**src/rtl/usb_rx_pkg.sv**
```systemverilog
// usb_rx_pkg: shared definitions for the USB receive drain path.
//   PID codes, drain FSM state encoding and CRC16 constants.
package usb_rx_pkg;

   localparam logic [3:0] PID_OUT   = 4'b0001;
   localparam logic [3:0] PID_IN    = 4'b1001;
   localparam logic [3:0] PID_DATA0 = 4'b0011;
   localparam logic [3:0] PID_DATA1 = 4'b1011;
   localparam logic [3:0] PID_ACK   = 4'b0010;
   localparam logic [3:0] PID_NAK   = 4'b1010;
   localparam logic [3:0] PID_STALL = 4'b1110;

   typedef enum logic [1:0] {
      ST_IDLE   = 2'd0,
      ST_ACTIVE = 2'd1,
      ST_FLUSH  = 2'd2,
      ST_DONE   = 2'd3
   } state_e;

   localparam logic [15:0] CRC16_SEED     = 16'hFFFF;
   localparam logic [15:0] CRC16_POLY     = 16'hA001;
   localparam logic [15:0] CRC16_RESIDUAL = 16'hB001;

   function automatic logic is_data_pid(input logic [3:0] pid);
      return (pid == PID_DATA0) || (pid == PID_DATA1);
   endfunction

endpackage

```
**src/rtl/usb_crc16.sv**
```systemverilog
// usb_crc16: byte-wide combinational CRC16 step (LSB-first, reflected poly 0xA001).
//   crc_in  - current register value
//   data_in - byte consumed, bit 0 first
//   crc_out - register value after the byte
module usb_crc16
   import usb_rx_pkg::*;
(
   input  logic [15:0] crc_in,
   input  logic [7:0]  data_in,
   output logic [15:0] crc_out
);

   always_comb begin
      crc_out = crc_in;
      for (int i = 0; i < 8; i++)
         crc_out = (crc_out[0] ^ data_in[i]) ? ((crc_out >> 1) ^ CRC16_POLY) : (crc_out >> 1);
   end

endmodule

```
**src/rtl/usb_rx_packet_drain.sv**
```systemverilog
// usb_rx_packet_drain: drains usb_receiver's RX FIFO, tracks packet boundaries,
// strips/checks the DATA0/DATA1 CRC16 and reports one status pulse per packet.
//   clk, n_rst            - clock, asynchronous active-low reset
//   rx_data/rx_empty      - receiver FIFO head (first-word-fall-through) and empty flag
//   rx_rcving/rx_error    - receiver in-packet and error flags
//   rx_pid                - receiver decoded PID, sampled at end of packet
//   rx_r_enable           - one-cycle FIFO pop
//   out_data/out_valid    - forwarded payload byte stream, out_ready accepts
//   pkt_done              - one-cycle end-of-packet pulse
//   pkt_pid/len/crc_ok/err - held packet status, updated with pkt_done
// Build option: define USB_RX_CRC16_EN to implement the CRC16 check; otherwise
// pkt_crc_ok is always 1 (the trailing two data-packet bytes are still stripped).
module usb_rx_packet_drain
   import usb_rx_pkg::*;
#(
   parameter int LEN_W = 11
) (
   input  logic             clk,
   input  logic             n_rst,
   input  logic [7:0]       rx_data,
   input  logic             rx_empty,
   input  logic             rx_rcving,
   input  logic             rx_error,
   input  logic [3:0]       rx_pid,
   output logic             rx_r_enable,
   output logic [7:0]       out_data,
   output logic             out_valid,
   input  logic             out_ready,
   output logic             pkt_done,
   output logic [3:0]       pkt_pid,
   output logic [LEN_W-1:0] pkt_len,
   output logic             pkt_crc_ok,
   output logic             pkt_err
);

   localparam logic [LEN_W-1:0] LEN_MAX = '1;

   state_e           state_q, state_d;
   logic             pop_q, pop_d;
   logic [7:0]       hb0_q, hb0_d, hb1_q, hb1_d;
   logic [1:0]       hb_cnt_q, hb_cnt_d;
   logic [LEN_W-1:0] len_q, len_d;
   logic             err_q, err_d;
   logic [3:0]       pid_q, pid_d;
   logic [7:0]       out_data_q, out_data_d;
   logic             out_valid_q, out_valid_d;
   logic [3:0]       pkt_pid_q, pkt_pid_d;
   logic [LEN_W-1:0] pkt_len_q, pkt_len_d;
   logic             pkt_crc_ok_q, pkt_crc_ok_d;
   logic             pkt_err_q, pkt_err_d;
   logic             out_free, eop, shift, crc_ok;

   // The holdback line keeps the last two popped bytes back so the CRC of a
   // data packet never reaches the output; shift moves its oldest byte out.
   always_comb begin
      out_free = !out_valid_q || out_ready;
      eop      = (state_q == ST_ACTIVE) && !rx_rcving && rx_empty;
      pop_d    = (state_q == ST_ACTIVE) && !rx_empty && !pop_q && (hb_cnt_q != 2'd2 || out_free);
      shift    = (pop_d && hb_cnt_q == 2'd2) || (state_q == ST_FLUSH && hb_cnt_q != 2'd0 && out_free);
   end

`ifdef USB_RX_CRC16_EN
   logic [15:0] crc_q, crc_d, crc_next;

   usb_crc16 u_crc16 (
      .crc_in  (crc_q),
      .data_in (rx_data),
      .crc_out (crc_next)
   );

   // Seeding every IDLE cycle is equivalent to seeding on entry to ACTIVE.
   always_comb crc_d = (state_q == ST_IDLE) ? CRC16_SEED : pop_d ? crc_next : crc_q;

   always_ff @(posedge clk or negedge n_rst)
      if (!n_rst) crc_q <= CRC16_SEED;
      else        crc_q <= crc_d;

   // Only the data-packet path (leaving ACTIVE) reports a real CRC result.
   assign crc_ok = (state_q != ST_ACTIVE) || (hb_cnt_q == 2'd2 && crc_q == CRC16_RESIDUAL);
`else
   assign crc_ok = 1'b1;
`endif

   always_comb begin
      state_d      = state_q;
      hb0_d        = hb0_q;
      hb1_d        = hb1_q;
      hb_cnt_d     = hb_cnt_q;
      pid_d        = pid_q;
      len_d        = (shift && len_q != LEN_MAX) ? len_q + 1'b1 : len_q;
      err_d        = err_q | (state_q == ST_ACTIVE && rx_error) | (shift && len_q >= LEN_MAX - 1'b1);
      out_data_d   = shift ? hb0_q : out_data_q;
      out_valid_d  = shift || (out_valid_q && !out_ready);
      pkt_pid_d    = pkt_pid_q;
      pkt_len_d    = pkt_len_q;
      pkt_crc_ok_d = pkt_crc_ok_q;
      pkt_err_d    = pkt_err_q;
      case (state_q)
         ST_IDLE: begin
            if (rx_rcving || !rx_empty) begin
               state_d  = ST_ACTIVE;
               hb_cnt_d = 2'd0;
               len_d    = '0;
               err_d    = 1'b0;
            end
         end
         ST_ACTIVE: begin
            if (pop_d) begin
               hb0_d    = (hb_cnt_q == 2'd0) ? rx_data : (hb_cnt_q == 2'd2) ? hb1_q : hb0_q;
               hb1_d    = (hb_cnt_q == 2'd0) ? hb1_q : rx_data;
               hb_cnt_d = (hb_cnt_q == 2'd2) ? 2'd2 : hb_cnt_q + 2'd1;
            end
            if (eop) begin
               pid_d = rx_pid;
               if (is_data_pid(rx_pid)) begin
                  state_d  = ST_DONE;
                  hb_cnt_d = 2'd0;
                  err_d    = err_d | (hb_cnt_q != 2'd2);
               end else begin
                  state_d = ST_FLUSH;
               end
            end
         end
         ST_FLUSH: begin
            if (shift) begin
               hb0_d    = hb1_q;
               hb_cnt_d = hb_cnt_q - 2'd1;
            end
            if (hb_cnt_q == 2'd0 || (shift && hb_cnt_q == 2'd1)) state_d = ST_DONE;
         end
         default: state_d = ST_IDLE;
      endcase
      // Status is captured on the way into DONE so it is valid with pkt_done.
      if (state_d == ST_DONE && state_q != ST_DONE) begin
         pkt_pid_d    = pid_d;
         pkt_len_d    = len_d;
         pkt_crc_ok_d = crc_ok;
         pkt_err_d    = err_d;
      end
   end

   always_ff @(posedge clk or negedge n_rst) begin
      if (!n_rst) begin
         state_q      <= ST_IDLE;
         pop_q        <= 1'b0;
         hb0_q        <= 8'h00;
         hb1_q        <= 8'h00;
         hb_cnt_q     <= 2'd0;
         len_q        <= '0;
         err_q        <= 1'b0;
         pid_q        <= 4'h0;
         out_data_q   <= 8'h00;
         out_valid_q  <= 1'b0;
         pkt_pid_q    <= 4'h0;
         pkt_len_q    <= '0;
         pkt_crc_ok_q <= 1'b0;
         pkt_err_q    <= 1'b0;
      end else begin
         state_q      <= state_d;
         pop_q        <= pop_d;
         hb0_q        <= hb0_d;
         hb1_q        <= hb1_d;
         hb_cnt_q     <= hb_cnt_d;
         len_q        <= len_d;
         err_q        <= err_d;
         pid_q        <= pid_d;
         out_data_q   <= out_data_d;
         out_valid_q  <= out_valid_d;
         pkt_pid_q    <= pkt_pid_d;
         pkt_len_q    <= pkt_len_d;
         pkt_crc_ok_q <= pkt_crc_ok_d;
         pkt_err_q    <= pkt_err_d;
      end
   end

   assign rx_r_enable = pop_d;
   assign out_data    = out_data_q;
   assign out_valid   = out_valid_q;
   assign pkt_done    = (state_q == ST_DONE);
   assign pkt_pid     = pkt_pid_q;
   assign pkt_len     = pkt_len_q;
   assign pkt_crc_ok  = pkt_crc_ok_q;
   assign pkt_err     = pkt_err_q;

endmodule

```
**config.mk**
```make
export PLATFORM = asap7
export DESIGN_NAME = usb_rx_packet_drain
export DESIGN_NICKNAME = d
export VERILOG_FILES = /design/src/rtl/usb_rx_pkg.sv /design/src/rtl/usb_crc16.sv /design/src/rtl/usb_rx_packet_drain.sv
export SDC_FILE = /design/constraint.sdc
export NUM_CORES = 1
export LEC_CHECK = 0
export BUFFER_PORTS_ARGS = -buffer_cell BUFx4_ASAP7_75t_R
export CAP_MARGIN = 20
export CORE_ASPECT_RATIO = 0.7
export CORE_UTILIZATION = 60
export CORNER = TC
export CTS_CLUSTER_SIZE = 10
export DETAILED_ROUTE_END_ITERATION = 10
export GPL_TIMING_DRIVEN = 0
export HOLD_SLACK_MARGIN = 6.0
export PLACE_DENSITY_LB_ADDON = 0.08
export SYNTH_ARGS = -nofsm -noshare
export SYNTH_HDL_FRONTEND = slang
export SYNTH_HIERARCHICAL = 1
export SYNTH_MINIMUM_KEEP_SIZE = 0
export SYNTH_SLANG_ARGS = --single-unit
export TNS_END_PERCENT = 20
```
**constraint.sdc**
```tcl
# times in ps, capacitances in fF
create_clock -name clk -period 505 [get_ports clk]
set_input_delay 101 -clock clk [delete_from_list [all_inputs] [get_ports clk]]
set_output_delay 101 -clock clk [all_outputs]
set_load 3 [all_outputs]
```
==> results.md, run 1 <==
- The capture point of the critical path is rx_r_enable.
- For this run, the register share of the synthesized area comes to 0.491.
- The setup skew after layout is 4.01 ps.
- The Yosys warning count is 32.
- The class of the tightest hold or removal check is flop to flop.
- The relative slew slack is 0.515.
- The detailed-routing wirelength on M2 is 365 um.
- The floorplan step defined a die boundary enclosing 122 sq um.
- Adding up every negative setup slack in the final design gives 0 ps.
- After detailed routing, the average wire length per cell comes to 1.77 um.
- The detailed router placed approximately 3400 vias in this run.
- Entering global routing, the biggest net connects 64 pins.
- The floorplan step set the die width to approximately 13 um.
- With fillers left out, the area of the finished cells amounts to 59.5 sq um.
- The worst-case register-to-register setup slack is approximately 190 ps.
- The sink count of the clock tree is 63.
- The arrival time of the worst setup path is 256 ps.
- TritonCTS built the clock tree.
- Pin placement for this block handled 46 I/O pins.
- The worst setup path is captured at an output pin.
- The clock passes through at most 2 buffers.
- At the pin with the least slew margin, the transition time is roughly 160 ps.
- The count of nets left with antenna violations after detail routing is 0.
- Across every metal layer, demand over resource in global routing totals 0.0959.
- The starting density of the core is 0.623.
- The share of post-route cells with drive strength above 1 is 0.336.
- The number of antenna cells inserted is 0.
- The wire length of the first global-routing pass is 1480 um.
- The via count of the first global-routing pass is approximately 3100.
- Setup violations remaining at the end of the flow were counted as 0.
- In this run the post-CTS setup repair buffer count came out at 0.
- The CTS buffer count is 9.
- Counting tap cells, the placed design contains a total of about 490 instances.
- The count of buffers from port buffering is 45.
- The max-slew violation total from the final report is 0.
- The number of placement rows is 27.
- The cell area power density is 10100 nW/um^2.
- The post-cts hold buffer count is 0.
- The number of design rule violations left after detail routing is 0.
- The M4 wire length is 98 um.
- The worst hold slack across all endpoints is 55.7 ps.
- The final number of hold-violating endpoints is 0.
- The post-layout instance count excluding filler cells is around 500.
- The flow ran to the end, and the final reports show no timing, DRC or antenna violations.
- At the later pin of the worst-skew pair, clock insertion delay measures around 63 ps.
- The post-detailed-placement half-perimeter wirelength is 655 um.
- Compared with the post-synthesis result, the final layout area differs by 22.4%.
- Setup repair after global routing left no endpoint under its margin.
- The core region is roughly 78 sq um.
- In this run, post-CTS repair resized a total of 0 instances.
- The total overflow left after global routing is 0.
- The highest clock rate is 2800 MHz.
- In this run the worst setup path begins at state_q[0]$_DFF_PN0_.
- The detailed router finished its first iteration with 115 violations.
- The smallest clock period supported by the final layout is computed as 357 ps.
- The worst setup path is launched from a flop.
- The global placement routability congestion is 0.534.
- The endpoint identified for the worst register-to-register timing path is pkt_len[5]$_DFFE_PN0P_.
- In the layout the commonest cells are DFFASRHQNx1_ASAP7_75t_R, TIEHIx1_ASAP7_75t_R, BUFx4_ASAP7_75t_R.
- Synthesis inferred 63 register bits.
- The area of the mapped netlist is just under 50 sq um.
- The vertical die dimension is 9.53 um.
- The post-route fraction of the period consumed by the critical path is 0.708.
- The number of detailed-route iterations in the first pass is 4.
- For this design the static power due to leakage is roughly 0.043 uW.
- Data on the critical path is required at its endpoint by between 400 and 500 ps.
- The tool flagged a number of max-cap violations equal to 0.
- The worst setup path is of the flop to output pin kind.
- After detailed routing, the number of vias per cell comes to 6.82.
- The count of cells along the worst register-to-register path is 8.
- CTS built an H-tree with a depth of 3.
- The worst ir drop on vdd is 4400 uV.
- Clock tree synthesis selected as its root buffer the cell BUFx4_ASAP7_75t_R.
- The number of distinct standard cells referenced by the synthesized netlist is 33.
- The average size of a mapped cell is 0.149 sq um.
- The final layout contains 463 nets.
- The routed length on M3 is roughly 400 um.
- In this run the worst path has a maximum fanout of 7.
- Summing all placed instances gives a cell area of 57.5 sq um.
- After technology mapping, the gate count stands at 327.
- Clock-pin slew was measured on the worst setup and hold paths at ~22 ps.
- The total wirelength of the detailed-routed design is 892 um.
- The reg-to-reg startpoint is state_q[0]$_DFF_PN0_.
worst max-delay path, cell delays in order, from the launching register on:
cell	delay, ps
DFFASRHQNx1_ASAP7_75t_R	63
INVx1_ASAP7_75t_R	30
AND4x1_ASAP7_75t_R	45
OA21x2_ASAP7_75t_R	29
BUFx4_ASAP7_75t_R	27
sequential cells by signal, summed over array words and instances (netlist names), 2 cells and up:
name,cells
pid_q,4
hb1_q,8
pkt_len,11
hb0_q,8
hb_cnt_q,2
pkt_pid,4
len_q,11
out_data,8
state_q,2
where the power goes:
part,internal (uW),switching [uW]
registers,197,32.2
logic,126,130
clock network,53.5,59.7
total,377,222
cells by family after synthesis:
kind of cell,count (synthesis),share of synthesized area
AO/OA/AOI/OAI,92,0.221
other,1,0.000900
flip-flops,63,0.491
buffers and inverters,61,0.0741
AND/OR/NAND/NOR,110,0.212
per-stage QoR:
stage	util	total power, uW	worst slack (ps)
after floorplan	-	426	183
after global placement	0.737	485	143
after detailed placement	0.737	489	142
after CTS	0.763	600	147
after global routing	0.763	618	137
final	0.763	599	148
synthesized netlist by cell type:
| cell | count | area share |
|---|---|---|
| NOR3x1_ASAP7_75t_R | 4 | 0.013 |
| AOI21x1_ASAP7_75t_R | 10 | 0.024 |
| AO32x1_ASAP7_75t_R | 2 | 0.0048 |
| OR3x1_ASAP7_75t_R | 10 | 0.018 |
| AND3x1_ASAP7_75t_R | 7 | 0.013 |
| OR5x1_ASAP7_75t_R | 2 | 0.0048 |
| DFFASRHQNx1_ASAP7_75t_R | 63 | 0.49 |
| NAND2x1_ASAP7_75t_R | 47 | 0.085 |
| AO21x1_ASAP7_75t_R | 16 | 0.029 |
| BUFx3_ASAP7_75t_R | 4 | 0.0072 |
| OR4x1_ASAP7_75t_R | 7 | 0.015 |
| OR2x2_ASAP7_75t_R | 5 | 0.0090 |
| NAND3x1_ASAP7_75t_R | 2 | 0.0066 |
| AO221x1_ASAP7_75t_R | 2 | 0.0060 |
| AND5x1_ASAP7_75t_R | 1 | 0.0024 |
| AOI221x1_ASAP7_75t_R | 1 | 0.0042 |
| OAI21x1_ASAP7_75t_R | 5 | 0.012 |
| INVx1_ASAP7_75t_R | 41 | 0.037 |
| AND4x1_ASAP7_75t_R | 2 | 0.0042 |
| TIEHIx1_ASAP7_75t_R | 1 | 0.00090 |
| AO31x2_ASAP7_75t_R | 5 | 0.024 |
| NOR2x1_ASAP7_75t_R | 8 | 0.014 |
| OAI22x1_ASAP7_75t_R | 1 | 0.0030 |
| OR4x2_ASAP7_75t_R | 1 | 0.0024 |
| AO22x1_ASAP7_75t_R | 2 | 0.0054 |
| BUFx6f_ASAP7_75t_R | 4 | 0.012 |
| OA21x2_ASAP7_75t_R | 32 | 0.067 |
| AOI211x1_ASAP7_75t_R | 3 | 0.011 |
| INVx4_ASAP7_75t_R | 1 | 0.0018 |
| BUFx2_ASAP7_75t_R | 10 | 0.015 |
| OA211x2_ASAP7_75t_R | 13 | 0.031 |
| INVx2_ASAP7_75t_R | 1 | 0.0012 |
| AND2x2_ASAP7_75t_R | 14 | 0.025 |
worst min path at each step:
stage,startpoint,endpoint,slack [ps],cells after the start
3_3_place_gp,pkt_crc_ok$_DFFE_PN0P_,pkt_crc_ok$_DFFE_PN0P_,56,1
5_1_grt,pkt_crc_ok$_DFFE_PN0P_,pkt_crc_ok$_DFFE_PN0P_,58,1
3_5_place_dp,pkt_crc_ok$_DFFE_PN0P_,pkt_crc_ok$_DFFE_PN0P_,56,1
4_1_cts,pkt_crc_ok$_DFFE_PN0P_,pkt_crc_ok$_DFFE_PN0P_,56,1
2_1_floorplan,pkt_crc_ok$_DFFE_PN0P_,pkt_crc_ok$_DFFE_PN0P_,54,1
6_report,pkt_crc_ok$_DFFE_PN0P_,pkt_crc_ok$_DFFE_PN0P_,56,1
cell type report:
cell class / instances / area, sq um
fillers: 391 / 18.5
well taps: 54 / 1.57
tie cells: 63 / 2.76
clock buffers: 11 / 1.33
repair buffers: 45 / 4.59
clock inverters: 5 / 0.656
flip-flops and latches: 63 / 23.9
inverters: 43 / 1.94
plain buffers: 18 / 1.66
multi-input cells: 202 / 21.1
per-layer routing:
| metal | vias up | track usage | part of all wire |
|---|---|---|---|
| M7 | - | 0 | 0 |
| M6 | 0 | 0 | 0 |
| M5 | 0 | 0.0302 | 0.028 |
| M4 | 35 | 0.0316 | 0.11 |
| M3 | 241 | 0.169 | 0.45 |
| M2 | 1887 | 0.244 | 0.41 |
| M1 | 1273 | - | - |
(Power assumes the default switching activity.)
==> inputs of run 2 (changes only) <==
--- a/config.mk
+++ b/config.mk
@@ -5,10 +5,11 @@
 export SDC_FILE = /design/constraint.sdc
 export NUM_CORES = 1
 export LEC_CHECK = 0
+export ABC_AREA = 1
 export BUFFER_PORTS_ARGS = -buffer_cell BUFx4_ASAP7_75t_R
 export CAP_MARGIN = 20
 export CORE_ASPECT_RATIO = 0.7
-export CORE_UTILIZATION = 60
+export CORE_UTILIZATION = 53
 export CORNER = TC
 export CTS_CLUSTER_SIZE = 10
 export DETAILED_ROUTE_END_ITERATION = 10
==> constraint.sdc (replaced) <==
# times in ps, capacitances in fF
create_clock -name clk -period 290 [get_ports clk]
set_input_delay 58 -clock clk [delete_from_list [all_inputs] [get_ports clk]]
set_output_delay 58 -clock clk [all_outputs]
set_load 3 [all_outputs]
==> run 2 against run 1 <==
The flow now finishes with violations (setup timing). Routed wire length rose by 9.9%. Clock skew about the same. Via count rose by 1.6%. Cell count grew 14%. Synthesized cell count increased by 9.5%. Critical path type is now flop to flop.
==> results.md, run 2 <==
- In the synthesized netlist, the cells that appear most often are DFFASRHQNx1_ASAP7_75t_R, NOR2x1_ASAP7_75t_R, INVx1_ASAP7_75t_R, AO21x1_ASAP7_75t_R, NAND2x1_ASAP7_75t_R.
- The wire length of the first global-routing pass is 1550 um.
- The top fanout value on the critical path is 4.
- The primary flip-flop cell chosen by synthesis mapping is DFFASRHQNx1_ASAP7_75t_R.
- The number of hold buffers added after CTS was 0.
- The flow ran to the end, but the final reports show violations.
- The global routing usage on M4 is 0.0380.
- In this run the static leakage power is 0.0507 uW.
- The global routing's busiest layer is M2.
- The worst-case IR drop observed on VDD is between 4000 and 5000 uV.
- The x dimension of the die is 13.6 um.
- The max-slew violation total from the final report is 0.
- The CTS tree is built.
- The fraction of power spent switching nets is 0.378.
- The post-detailed-placement half-perimeter wirelength is approximately 680 um.
- The number of clock buffers added by TritonCTS is 9.
- For this design the total switching power over the nets is about 450 uW.
- Counting I/O delays and the setup requirement, the final critical path takes between 300 and 400 ps.
- The worst setup path is captured at a flop.
- The longest clock path from root to sink contains 2 buffers.
- Of the available clock period, the critical path in the final layout requires 1.04.
- After clock tree synthesis, the clock-pin slew on the worst setup and hold paths is 20 ps.
- For this block, the via count after detailed routing is 3492.
- The area share of the leading cell type in the synthesized netlist is 0.480.
- The number of antenna cells inserted is 0.
- The Yosys warning count is 32.
- Of the cells placed in the final design, the portion with a size suffix greater than 1 is 0.318.
- Derived from the worst setup path, the maximum achievable clock frequency is 3300 MHz.
- The total wirelength of the detailed-routed design is 980 um.
- The internal power of the cells totals 742 uW.
- The area of the mapped netlist is between 40 and 50 sq um.
- After routing, the total negative slack on setup checks comes to -77.4 ps.
- The startpoint-to-endpoint class of the critical path is flop to flop.
- After filler insertion, the fill cell instance count of the layout stands at 500.
- Counting every instance in the synthesized netlist gives 358.
- CTS placed an instance of BUFx4_ASAP7_75t_R at the clock tree root.
- The count of buffers from port buffering is 45.
- The leading area contributor after synthesis is DFFASRHQNx1_ASAP7_75t_R.
- The number of distinct standard cells referenced by the synthesized netlist is 31.
- Power comes to 1190 uW.
- Of the synthesized area, sequential elements account for 0.480.
- The maximum number of pins on one net before global-route repair is 64.
- Before CTS, the worst setup slack after placement is -35.8 ps.
- The vertical die dimension is 10.1 um.
- Leaving out fill and tap cells, the most frequent cells in the layout are DFFASRHQNx1_ASAP7_75t_R, TIEHIx1_ASAP7_75t_R, INVx1_ASAP7_75t_R.
- The clock network fraction of design power is 0.165.
- The minimum setup slack in the final design is -12.8 ps.
- The sink count of the clock tree is 63.
- From synthesis to final layout, the design area changed by 30.1%.
- The M3 layer usage reported by global route is 0.156.
- The average size of a mapped cell is 0.139 sq um.
- The H-tree was split into 3 levels.
- Max-cap violations in this run came to 0.
- The checks that failed: setup timing.
- The via count of the first global-routing pass came to 3204.
- The final number of hold-violating endpoints was 0.
- The total setup violations reported at the end of the flow is 14.
- The class of the tightest hold or removal check is primary input to async pin.
- The number of DRC violations after detailed-routing iteration 0 is 49.
- Of the total power, registers draw 0.336.
- The first TritonRoute pass finished after 4 iterations.
- The number of placement rows is 29.
- For the pin with the worst max-slew slack, the measured transition is 169 ps.
- After synthesis, the share of flip-flops with an asynchronous set or reset is 1.00.
- The die covers roughly 140 sq um.
- Setup repair after global routing could not meet its margin everywhere.
- For this run, the number of standard cells in the final layout without fillers is 574.
- For this configuration, the core starts out at a cell density of 0.550.
- The clock reaches the later pin of the worst-skew pair after 62 ps.
- The region available for standard cell placement spans 90.5 sq um.
- Of the total power, combinational logic draws 0.499.
- During I/O placement, the number of pins put on the boundary was 46.
- For this run, global-route usage on M2 was measured as 0.238.
- The mean number of vias per cell is 6.08.
- The count of nets left with antenna violations after detail routing is 0.
- At the worst endpoint, the required time is 332 ps.
- The global placement routability congestion is 0.546.
- Including well taps, the total number of placed cells is 523.
- For this run, the post-layout net count is between 500 and 600.
- The dominant cell by count in the synthesized netlist is DFFASRHQNx1_ASAP7_75t_R.
- For this run, design rule violations remaining after detail routing come to 0.
- The worst pin sits at a relative slew slack of 0.472.
- STA classifies the critical path startpoint as a flop.
- The setup skew after layout is just under 4 ps.
- The total overflow left after global routing is 0.
- Dividing the detail-routed wire length by the instance count gives 1.71 um.
- At the worst endpoint, the arrival time is 344 ps.
- The synthesis-stage register bit count is 63.
- Dividing total power by cell area gives a power density of about 18000 nW/um^2.
- In the global route stage, overall resource usage came out at 0.0918.
- By area the synthesized netlist is led by DFFASRHQNx1_ASAP7_75t_R, NOR2x1_ASAP7_75t_R, AO21x1_ASAP7_75t_R.
==> run 2: changes by cell type in the layout (fill, tap and decap cells not counted), moves of 11 or more <==
cell	previous run	this run
NAND2x1_ASAP7_75t_R	47	32
BUFx3_ASAP7_75t_R	4	36
AO21x1_ASAP7_75t_R	16	49
OA21x2_ASAP7_75t_R	32	16
NOR2x1_ASAP7_75t_R	8	52
OA211x2_ASAP7_75t_R	13	0
INVx1_ASAP7_75t_R	41	54
OAI21x1_ASAP7_75t_R	5	16
==> run 2: final timing paths <==
check | start | end | slack [ps] | cells after the start
setup / recovery | state_q[1]$_DFF_PN0_ | pkt_len[9]$_DFFE_PN0P_ | -13 | 10
hold / removal | n_rst | hb1_q[4]$_DFFE_PN0P_ | 13 | 1
setup reg to reg | state_q[1]$_DFF_PN0_ | pkt_len[9]$_DFFE_PN0P_ | -13 | 10
hold reg to reg | out_data[0]$_DFFE_PN0P_ | out_data[0]$_DFFE_PN0P_ | 69 | 2
max in group asynchronous | n_rst | len_q[7]$_DFF_PN0_ | 225 | 1
min in group clk | rx_data[7] | hb1_q[7]$_DFFE_PN0P_ | 23 | 2
==> run 2: power groups by stage <==
| stage | combinational, uW | sequential (uW) | clock [uW] |
|---|---|---|---|
| 4_1_cts | 587 | 398 | 198 |
| 2_1_floorplan | 412 | 405 | 0 |
| 5_1_grt | 622 | 405 | 207 |
| 3_5_place_dp | 528 | 412 | 0 |
| 6_report | 595 | 400 | 197 |
| 3_3_place_gp | 523 | 410 | 0 |
==> run 2: critical path, cell delays in order (launching register included) <==
cell	delay, ps
DFFASRHQNx1_ASAP7_75t_R	78
NAND2x1_ASAP7_75t_R	33
NOR2x1_ASAP7_75t_R	20
BUFx3_ASAP7_75t_R	24
NAND3x2_ASAP7_75t_R	16
AOI21x1_ASAP7_75t_R	21
BUFx6f_ASAP7_75t_R	25
BUFx6f_ASAP7_75t_R	18
NOR2x2_ASAP7_75t_R	9
OAI21x1_ASAP7_75t_R	17
OAI21x1_ASAP7_75t_R	20
==> run 2: per-stage QoR <==
| step | utilization | instance area (sq um) | hold slack, ps |
|---|---|---|---|
| after floorplan | - | 52.5 | 36.8 |
| after global placement | 0.650 | 58.8 | 68.3 |
| after detailed placement | 0.650 | 58.8 | 69.4 |
| after CTS | 0.702 | 63.5 | 22.7 |
| after global routing | 0.716 | 64.8 | 18.0 |
| final | 0.716 | 64.8 | 13.5 |
==> run 2: final cells by class <==
class / instances / area (sq um) / share of cell area
plain buffers: 8 / 1.06 / 0.0164
clock buffers: 13 / 1.62 / 0.0250
clock inverters: 2 / 0.160 / 0.00248
inverters: 63 / 2.92 / 0.0450
multi-input cells: 219 / 22.3 / 0.344
flip-flops and latches: 63 / 23.9 / 0.369
well taps: 58 / 1.69 / 0.0261
tie cells: 63 / 2.76 / 0.0425
repair buffers: 85 / 8.43 / 0.130
==> run 2: per-layer routing <==
| metal | up-vias | wire [um] |
|---|---|---|
| M7 | - | 0 |
| M6 | 0 | 0 |
| M5 | 0 | 24 |
| M4 | 31 | 108 |
| M3 | 201 | 428 |
| M2 | 1904 | 418 |
| M1 | 1356 | - |
==> run 2: what timing repair did <==
item | 4_1_cts | 5_1_grt
setup buffers | 29 | 11
endpoints found under the setup margin | 51 | 43
resized for setup | 11 | 11
pin swaps | 11 | 22
endpoints found under the hold margin | 0 | 0
==> run 2: kinds of logic (layout without fill, tap and decap cells) <==
group	count (synthesis)	in the layout	synth area share
AOI/OAI and AO/OA	93	93	0.184
xor gates and xnor gates	5	5	0.0161
buffers and inverters	75	171	0.0869
DFF	63	63	0.480
other	1	63	0.000878
and+or+nand+nor	121	121	0.232
